### src/rtl/uart_tx_gen2.sv
// uart_tx_gen2: UART transmitter with built-in baud divider, parity, 1/2 stop bits and ready/valid input.
// Ports:
//   clk_i, rst_i          single clock, synchronous active-high reset
//   baud_div_i            clk cycles per serial bit (0 acts as 1)
//   par_en_i, par_typ_i   parity enable, parity type (0 even, 1 odd)
//   stop2_i               1 selects two stop bits
//   data_valid_i, p_data_i, data_ready_o   word handshake, LSB sent first
//   busy_o, s_data_o, done_o               frame in progress, serial line, end-of-frame pulse
module uart_tx_gen2 #(
    parameter int DATA_WIDTH = 8,
    parameter int DIV_WIDTH  = 16
) (
    input  logic                  clk_i,
    input  logic                  rst_i,
    input  logic [DIV_WIDTH-1:0]  baud_div_i,
    input  logic                  par_en_i,
    input  logic                  par_typ_i,
    input  logic                  stop2_i,
    input  logic                  data_valid_i,
    input  logic [DATA_WIDTH-1:0] p_data_i,
    output logic                  data_ready_o,
    output logic                  busy_o,
    output logic                  s_data_o,
    output logic                  done_o
);
    localparam int BW = $clog2(DATA_WIDTH + 1);
    typedef enum logic [2:0] {IDLE, START, DATA, PARITY, STOP} state_e;
    state_e                state_q, state_d;
    logic [DIV_WIDTH-1:0]  div_q, div_d, dm1_q, dm1_d;
    logic [BW-1:0]         bit_q, bit_d;
    logic [DATA_WIDTH-1:0] data_q, data_d;
    logic                  par_en_q, par_en_d, par_q, par_d, stop2_q, stop2_d;
    logic                  s_data_d, busy_d, done_d;
    logic                  last, final_stop, accept;
    always_comb begin
        last         = div_q == dm1_q;
        final_stop   = state_q == STOP && last && bit_q == BW'(stop2_q);
        data_ready_o = !rst_i && (state_q == IDLE || final_stop);
        accept       = data_valid_i && data_ready_o;
        state_d      = state_q;
        div_d        = last ? '0 : div_q + DIV_WIDTH'(1);
        bit_d        = bit_q;
        data_d       = data_q;
        dm1_d        = dm1_q;
        par_en_d     = par_en_q;
        par_d        = par_q;
        stop2_d      = stop2_q;
        case (state_q)
            IDLE:   div_d = '0;
            START:  state_d = last ? DATA : START;
            DATA: begin
                if (last) begin
                    data_d = data_q >> 1;
                    bit_d  = (bit_q == BW'(DATA_WIDTH - 1)) ? '0 : bit_q + BW'(1);
                    if (bit_q == BW'(DATA_WIDTH - 1)) state_d = par_en_q ? PARITY : STOP;
                end
            end
            PARITY: state_d = last ? STOP : PARITY;
            STOP: begin
                if (last) begin
                    bit_d   = final_stop ? '0 : bit_q + BW'(1);
                    state_d = final_stop ? IDLE : STOP;
                end
            end
            default: state_d = IDLE;
        endcase
        // Acceptance overrides the STOP->IDLE exit so frames can run back to back.
        if (accept) begin
            state_d  = START;
            div_d    = '0;
            bit_d    = '0;
            data_d   = p_data_i;
            dm1_d    = (baud_div_i == '0) ? '0 : baud_div_i - DIV_WIDTH'(1);
            par_en_d = par_en_i;
            par_d    = par_typ_i ? ~^p_data_i : ^p_data_i;
            stop2_d  = stop2_i;
        end
        // Registered outputs are decoded from the next state so they line up with it.
        s_data_d = state_d == START ? 1'b0 : state_d == DATA ? data_d[0] : state_d == PARITY ? par_d : 1'b1;
        busy_d   = state_d != IDLE;
        done_d   = state_d == STOP && div_d == dm1_d && bit_d == BW'(stop2_d);
    end
    always_ff @(posedge clk_i) begin
        if (rst_i) begin
            state_q  <= IDLE;
            div_q    <= '0;
            bit_q    <= '0;
            data_q   <= '0;
            dm1_q    <= '0;
            par_en_q <= 1'b0;
            par_q    <= 1'b0;
            stop2_q  <= 1'b0;
            s_data_o <= 1'b1;
            busy_o   <= 1'b0;
            done_o   <= 1'b0;
        end else begin
            state_q  <= state_d;
            div_q    <= div_d;
            bit_q    <= bit_d;
            data_q   <= data_d;
            dm1_q    <= dm1_d;
            par_en_q <= par_en_d;
            par_q    <= par_d;
            stop2_q  <= stop2_d;
            s_data_o <= s_data_d;
            busy_o   <= busy_d;
            done_o   <= done_d;
        end
    end
endmodule

### config.mk
export PLATFORM = ihp-sg13g2
export DESIGN_NAME = uart_tx_gen2
export DESIGN_NICKNAME = d
export VERILOG_FILES = /design/src/rtl/uart_tx_gen2.sv
export SDC_FILE = /design/constraint.sdc
export NUM_CORES = 1
export LEC_CHECK = 0
export CORE_MARGIN = 35
export CORE_UTILIZATION = 45
export DETAILED_ROUTE_END_ITERATION = 10
export DONT_BUFFER_PORTS = 1
export GPL_TIMING_DRIVEN = 0
export SLEW_MARGIN = 20
export SYNTH_ARGS = -nofsm -noshare
export SYNTH_HDL_FRONTEND = slang
export SYNTH_SLANG_ARGS = --single-unit
### constraint.sdc
create_clock -name clk_i -period 1.7 [get_ports clk_i]
set_input_delay 0.17 -clock clk_i [delete_from_list [all_inputs] [get_ports clk_i]]
set_output_delay 0.17 -clock clk_i [all_outputs]
set_load 0.02 [all_outputs]
==> impl_metrics.ini, run 1 <==
[clock_tree]
clock-root-buffer = buf_4
clock_path_buffers = 2
cts_tree = built
clkLatencyLatePin_ns = 0.24
h-tree-depth = 3
path_clk_slew_ns = 0.06
numCtsBuffers = 9
clock-sinks = 53

[yosys]
synth-seq-cells = 53
synth_warnings = 1
yosys.area.top_type = dfrbpq_1
synth_area_leaders = dfrbpq_1 (38%), xnor2_1 (9.0%), nor2_1 (5.5%), a21oi_1 (5.2%), xor2_1 (3.2%)
yosysSeqAreaShare_pct = 38.2
synthesis.area_um2 = 6790
dominantRegCellSynth = dfrbpq_1
synth_top_area_share_pct = 38.2
avgSynthCellArea_um2 = 15.6
synth_cells = 436
ys_types = 40

[timing]
drv_fanout = 0
min_period_ns = 2.08
slew_violations = 0
fmax_ghz = 0.480
setup_viol_count_final = 22
fin_ws_ns = -0.384
fin_tns_setup_ns = -3.32
finalHoldWorstSlack_ns = 0.0299
rsz0062_at_grt = true
period_share_pct = 123
clock_skew_ns = 0.00514
hold_violations = 0
tightest_slew_ns = 0.380
slew_headroom_pct = 84.8

[grt]
antenna_found_initial = 0
grt_max_degree = 9
overflow = 0
grt_first_pass_wirelength_um = 22800
grt_pass1_vias = 3309
grt_usage_pct = 5.45

[setup_path]
critPathLaunchType = flop
cp.buffers_inverters = 6
reg2reg_from = bit_q[0]
reg2regPathDepth = 15
crit_family = simple AND/OR/NAND/NOR gates
max_stage_delay_ns = 0.22
r2r-end = done_o
rrSetupSlack_ns = -0.38
worstPathArrival_ns = 2.21
crit_end = done_o
cp-end-kind = flop
critPathMaxFanout = 8
crit_cells = 15
required_ns = 1.83
slowest_stage = or4_1
cp_cell_sequence = buf_2, buf_4, xnor2_1, nand4_1, buf_4, nor2_1, a22oi_1, buf_4, buf_16, buf_1, or4_1, a22oi_1, nand4_1, nor4_2, and4_1
path_common_cell = buf_4
critPathKind = flop to flop
crit_start = bit_q[0]

[placed_design]
dp_hpwl_um = 11400
postPlaceCellArea_um2 = 7300
gp_congestion = 0.530
place_inst = 506
io_buffers = 0

[floorplan]
dieArea_um2 = 37200
core_area_um2 = 14300
start_util_pct = 47.3
die_y_um = 193
rows = 31
fp.dieW_um = 193
ios = 34
tap_cells = 0

[worst_hold_path]
whs_path_depth = 2
min_path_type = input port to flop
hp-start = p_data_i[7]

[power]
p_int_uw = 2200
ir_worst_vdd_v = 0.00527
clockPowerShare_pct = 19.2
power.net_switching_uw = 572
p_per_area_nw_per_um2 = 346
comb_power_share_pct = 17.1
p_leak_uw = 0.426
seq_power_share_pct = 63.8
fin_total_pwr_uw = 2780
power_switching_share_pct = 20.6

[outcome]
status = complete, but fails checks
failed_checks = setup timing

[detailed_routing]
drc = 0
via_count = 3310
drt-vias-per-instance = 6.00
wl_metal2_um = 7240
drtPass1Iterations = 4
dr_wl_metal3_um = 7200
ant_nets = 0
wire_per_inst_um = 27.2
dr.first_iter.drc_count = 179
routed_wirelength_um = 15000
wl_metal4_um = 500

[finish]
syn_to_final_growth_pct = 18.3
drive_gt1_share_pct = 15.0
stdcell_area_um2 = 8030
final-instance-count-excl-fill = 552
diodes = 0
layout.nets = 577

[run]
cap_violations = 0
-- what timing repair did --
action	CTS	global route
resized for setup	53	6
setup endpoints to repair	53	40
hold buffers	0	0
setup buffers	21	11
pin swaps	20	12
-- cells in the mapped netlist (all sizes together), types with 3 or more instances --
library cell,instances
or4,6
mux2,12
nor2b,7
and3,5
or3,6
nor4,10
nand3b,6
o21ai,16
nor3,26
a21oi,39
nand2b,7
dfrbpq,53
nand2,29
inv,21
nand3,8
a21o,5
xor2,15
or2,3
nor2,53
xnor2,42
a22oi,9
and2,11
nand4,13
buf,28
-- metrics by stage --
step | utilization (%) | worst slack [ns]
final | 56.0 | -0.384
after global routing | 56.0 | -0.498
after CTS | 55.3 | -0.380
after detailed placement | 50.9 | -1.08
after global placement | 50.0 | -0.420
after floorplan | - | -0.0462
-- how the worst min path moves through the flow --
stage                     end  slack [ns]
finish              data_q[7]        0.03
global route        data_q[7]        0.01
CTS                 data_q[7]        0.01
detailed placement  data_q[7]        0.28
global placement    data_q[5]        0.28
floorplan           data_q[5]        0.27
-- sequential cells by signal, indices dropped and copies added, names as in the netlist --
register	cells
bit_q	4
busy_o	1
data_q	8
div_q	16
dm1_q	16
done_o	1
par_en_q	1
par_q	1
s_data_o	1
state_q	3
stop2_q	1
-- kinds of logic after synthesis --
group / share of synthesized area [%]
buf+inv: 8.50
flops: 38.2
simple gates: 26.9
xor+xnor: 12.2
mux: 3.93
other cells: 0.107
compound gates: 10.2
-- power by group through the flow --
stage | Combinational (uW) | Clock (uW) | Sequential (uW)
floorplan | 293 | 0 | 1790
global route | 513 | 596 | 1770
finish | 474 | 532 | 1770
detailed placement | 379 | 0 | 1800
global placement | 359 | 0 | 1790
CTS | 458 | 546 | 1770
-- per-layer routing --
| layer | up-vias | share of wire, % | track usage, % |
|---|---|---|---|
| Metal1 | 1718 | - | - |
| Metal2 | 1503 | 48 | 12.4 |
| Metal3 | 86 | 48 | 9.64 |
| Metal4 | 3 | 3.3 | 0.0237 |
| Metal5 | - | 0.32 | 0 |
-- final cells by class --
type                            count  area (um^2)
Fill cell                         839         6310
Tie cell                           53          385
Buffer                             26          470
Inverter                           21          114
Clock inverter                      3         16.3
Clock buffer                       13          160
Sequential cell                    53         2610
Multi-Input combinational cell    333         3670
Timing Repair Buffer               50          613
-- layout by cell type (no fill, tap or decap), types with 8 or more instances in the layout --
cell | synthesis | layout
buf_4 | 4 | 19
nor3_1 | 24 | 23
buf_1 | 9 | 41
tiehi | 1 | 53
a21oi_1 | 39 | 35
nand2_1 | 29 | 27
o21ai_1 | 16 | 16
nand4_1 | 13 | 13
buf_8 | 9 | 13
nand3_1 | 8 | 8
nor2_1 | 51 | 48
and2_1 | 11 | 11
buf_2 | 4 | 10
inv_1 | 21 | 24
a22oi_1 | 9 | 9
xnor2_1 | 42 | 42
xor2_1 | 15 | 15
dfrbpq_1 | 53 | 48
Power figures use the tool's default switching activity.
==> inputs of run 2 (changes only) <==
PLACE_DENSITY = 0.73   (was not set)
==> run 2 against run 1 <==
  * The run still ends with setup timing unresolved
  * Routed wire length is 0.47% lower
  * Clock power is 2% lower
  * Highest routed layer unchanged
  * Worst setup slack worse by 0.0070 ns
  * Total power up 1.1%
  * Register-to-register slack is essentially flat
  * Clock skew rose by 0.0058 ns
  * Die area unchanged
==> impl_metrics.ini, run 2 (synthesized netlist as in run 1, its figures left out) <==
[outcome]
status = complete, but fails checks
failed_checks = setup timing

[timing]
setup_viol_count_final = 30
min_period_ns = 2.09
tightest_slew_ns = 0.414
clock_skew_ns = 0.0109
fin_tns_setup_ns = -2.99
rsz0062_at_grt = true
drv_fanout = 0
hold_violations = 0
fin_ws_ns = -0.391
slew_violations = 0
slew_headroom_pct = 83.5
fmax_ghz = 0.478
period_share_pct = 123

[finish]
layout_commonest_cell = tiehi
layout.nets = 582
mostFrequentLayoutCells = tiehi (53), buf_1 (47), nor2_1 (46)
fillerInstances = 804
syn_to_final_growth_pct = 21.5
stdcell_area_um2 = 8250
diodes = 0
drive_gt1_share_pct = 17.1
reg.largest.list = div_q (16), dm1_q (16), data_q (8)

[clock_tree]
h-tree-depth = 3
numCtsBuffers = 9
path_clk_slew_ns = 0.06
clock-root-buffer = buf_4
cts_tree = built
clock-sinks = 53
clkLatencyLatePin_ns = 0.25
clock_path_buffers = 2

[setup_path]
reg2reg_from = div_q[2]
critPathLaunchType = flop
worstPathArrival_ns = 2.22
reg2regPathDepth = 12
path_common_cell = buf_1
cp-end-kind = flop
r2r-end = done_o
cp.buffers_inverters = 3
critPathKind = flop to flop
rrSetupSlack_ns = -0.39
slowest_stage = nor4_2
cp_cell_sequence = buf_1, buf_1, nand4_1, buf_1, nor4_2, nand3_1, xor2_1, o21ai_1, a21o_1, nand3_1, nor4_2, and4_1
critPathMaxFanout = 3
required_ns = 1.83
crit_family = simple AND/OR/NAND/NOR gates
max_stage_delay_ns = 0.23

[detailed_routing]
ant_nets = 0
drtPass1Iterations = 4
dr.first_iter.drc_count = 130
via_count = 3365
wl_metal2_um = 6980
wl_metal4_um = 719
drt-vias-per-instance = 6.04
routed_wirelength_um = 14900
drc = 0
dr_wl_metal3_um = 7200
wire_per_inst_um = 26.8

[floorplan]
ios = 34
tap_cells = 0
start_util_pct = 47.3
die_y_um = 193
core_area_um2 = 14300
rows = 31
fp.dieW_um = 193
dieArea_um2 = 37200

[placed_design]
dp_hpwl_um = 11100
postPlaceCellArea_um2 = 7300
gp_congestion = 0.530
pre_cts_slack_ns = -1.04
io_buffers = 0

[grt]
overflow = 0
grt_first_pass_wirelength_um = 22400
grt_pass1_vias = 3335
antenna_found_initial = 0
grt_usage_pct = 5.35
grt_max_degree = 9

[worst_hold_path]
min_path_type = input port to flop
min_to = data_q[7]
hp-start = p_data_i[7]
whs_path_depth = 2

[power]
p_leak_uw = 0.421
p_per_area_nw_per_um2 = 340
fin_total_pwr_uw = 2810
ir_worst_vdd_v = 0.00557

[run]
cap_violations = 0
## run 2: report_power, final
group,internal (uW),switching [uW],total [uW]
Combinational,266,250,516
Clock,227,292,519
Sequential,1740,28.1,1770
Total,2240,570,2810
## run 2: how the worst max path moves through the flow
stage	start	end	cells past startpoint	slack (ns)
3_3_place_gp	baud_div_i[4]	done_o	9	-0.43
2_1_floorplan	div_q[6]	done_o	12	-0.05
4_1_cts	div_q[1]	done_o	15	-0.35
6_report	div_q[2]	done_o	12	-0.39
3_5_place_dp	div_q[0]	done_o	16	-1.04
5_1_grt	div_q[5]	done_o	13	-0.51
## run 2: layer usage
metal | GRT usage (%) | up-vias | part of all wire, %
Metal1 | - | 1721 | -
Metal3 | 9.53 | 126 | 48
Metal4 | 0.0237 | 4 | 4.8
Metal5 | 0 | - | 0.23
Metal2 | 12.1 | 1514 | 47
## run 2: final cells by class
cell class              count  area (um^2)  share of cell area, %
clock inverters             3         16.3                  0.198
repair buffers             60          860                   10.4
clock buffers              13          160                   1.93
multi-input cells         333         3710                   45.0
inverters                  21          114                   1.39
plain buffers              21          392                   4.75
flip-flops and latches     53         2610                   31.7
tie cells                  53          385                   4.66
## run 2: worst register-to-register path, stage by stage (launching register included)
cell,delay [ns]
dfrbpq_2,0.21
buf_1,0.09
buf_1,0.07
nand4_1,0.17
buf_1,0.13
nor4_2,0.23
nand3_1,0.15
xor2_1,0.15
o21ai_1,0.13
a21o_1,0.14
nand3_1,0.15
nor4_2,0.19
and4_1,0.17
## run 2: timing repair
item | CTS | global route
hold endpoints to repair | 0 | 0
setup endpoints to repair | 54 | 40
hold buffers | 0 | 0
setup buffers | 26 | 17
gates resized for setup | 61 | 25
pin swaps | 19 | 21
## run 2: stage by stage
step	hold slack (ns)	cells	utilization [%]
floorplan	0.273	488	-
global route	0.0265	557	57.5
finish	0.0503	557	57.5
CTS	0.0318	545	56.3
detailed placement	0.293	506	50.9
global placement	0.283	488	50.0
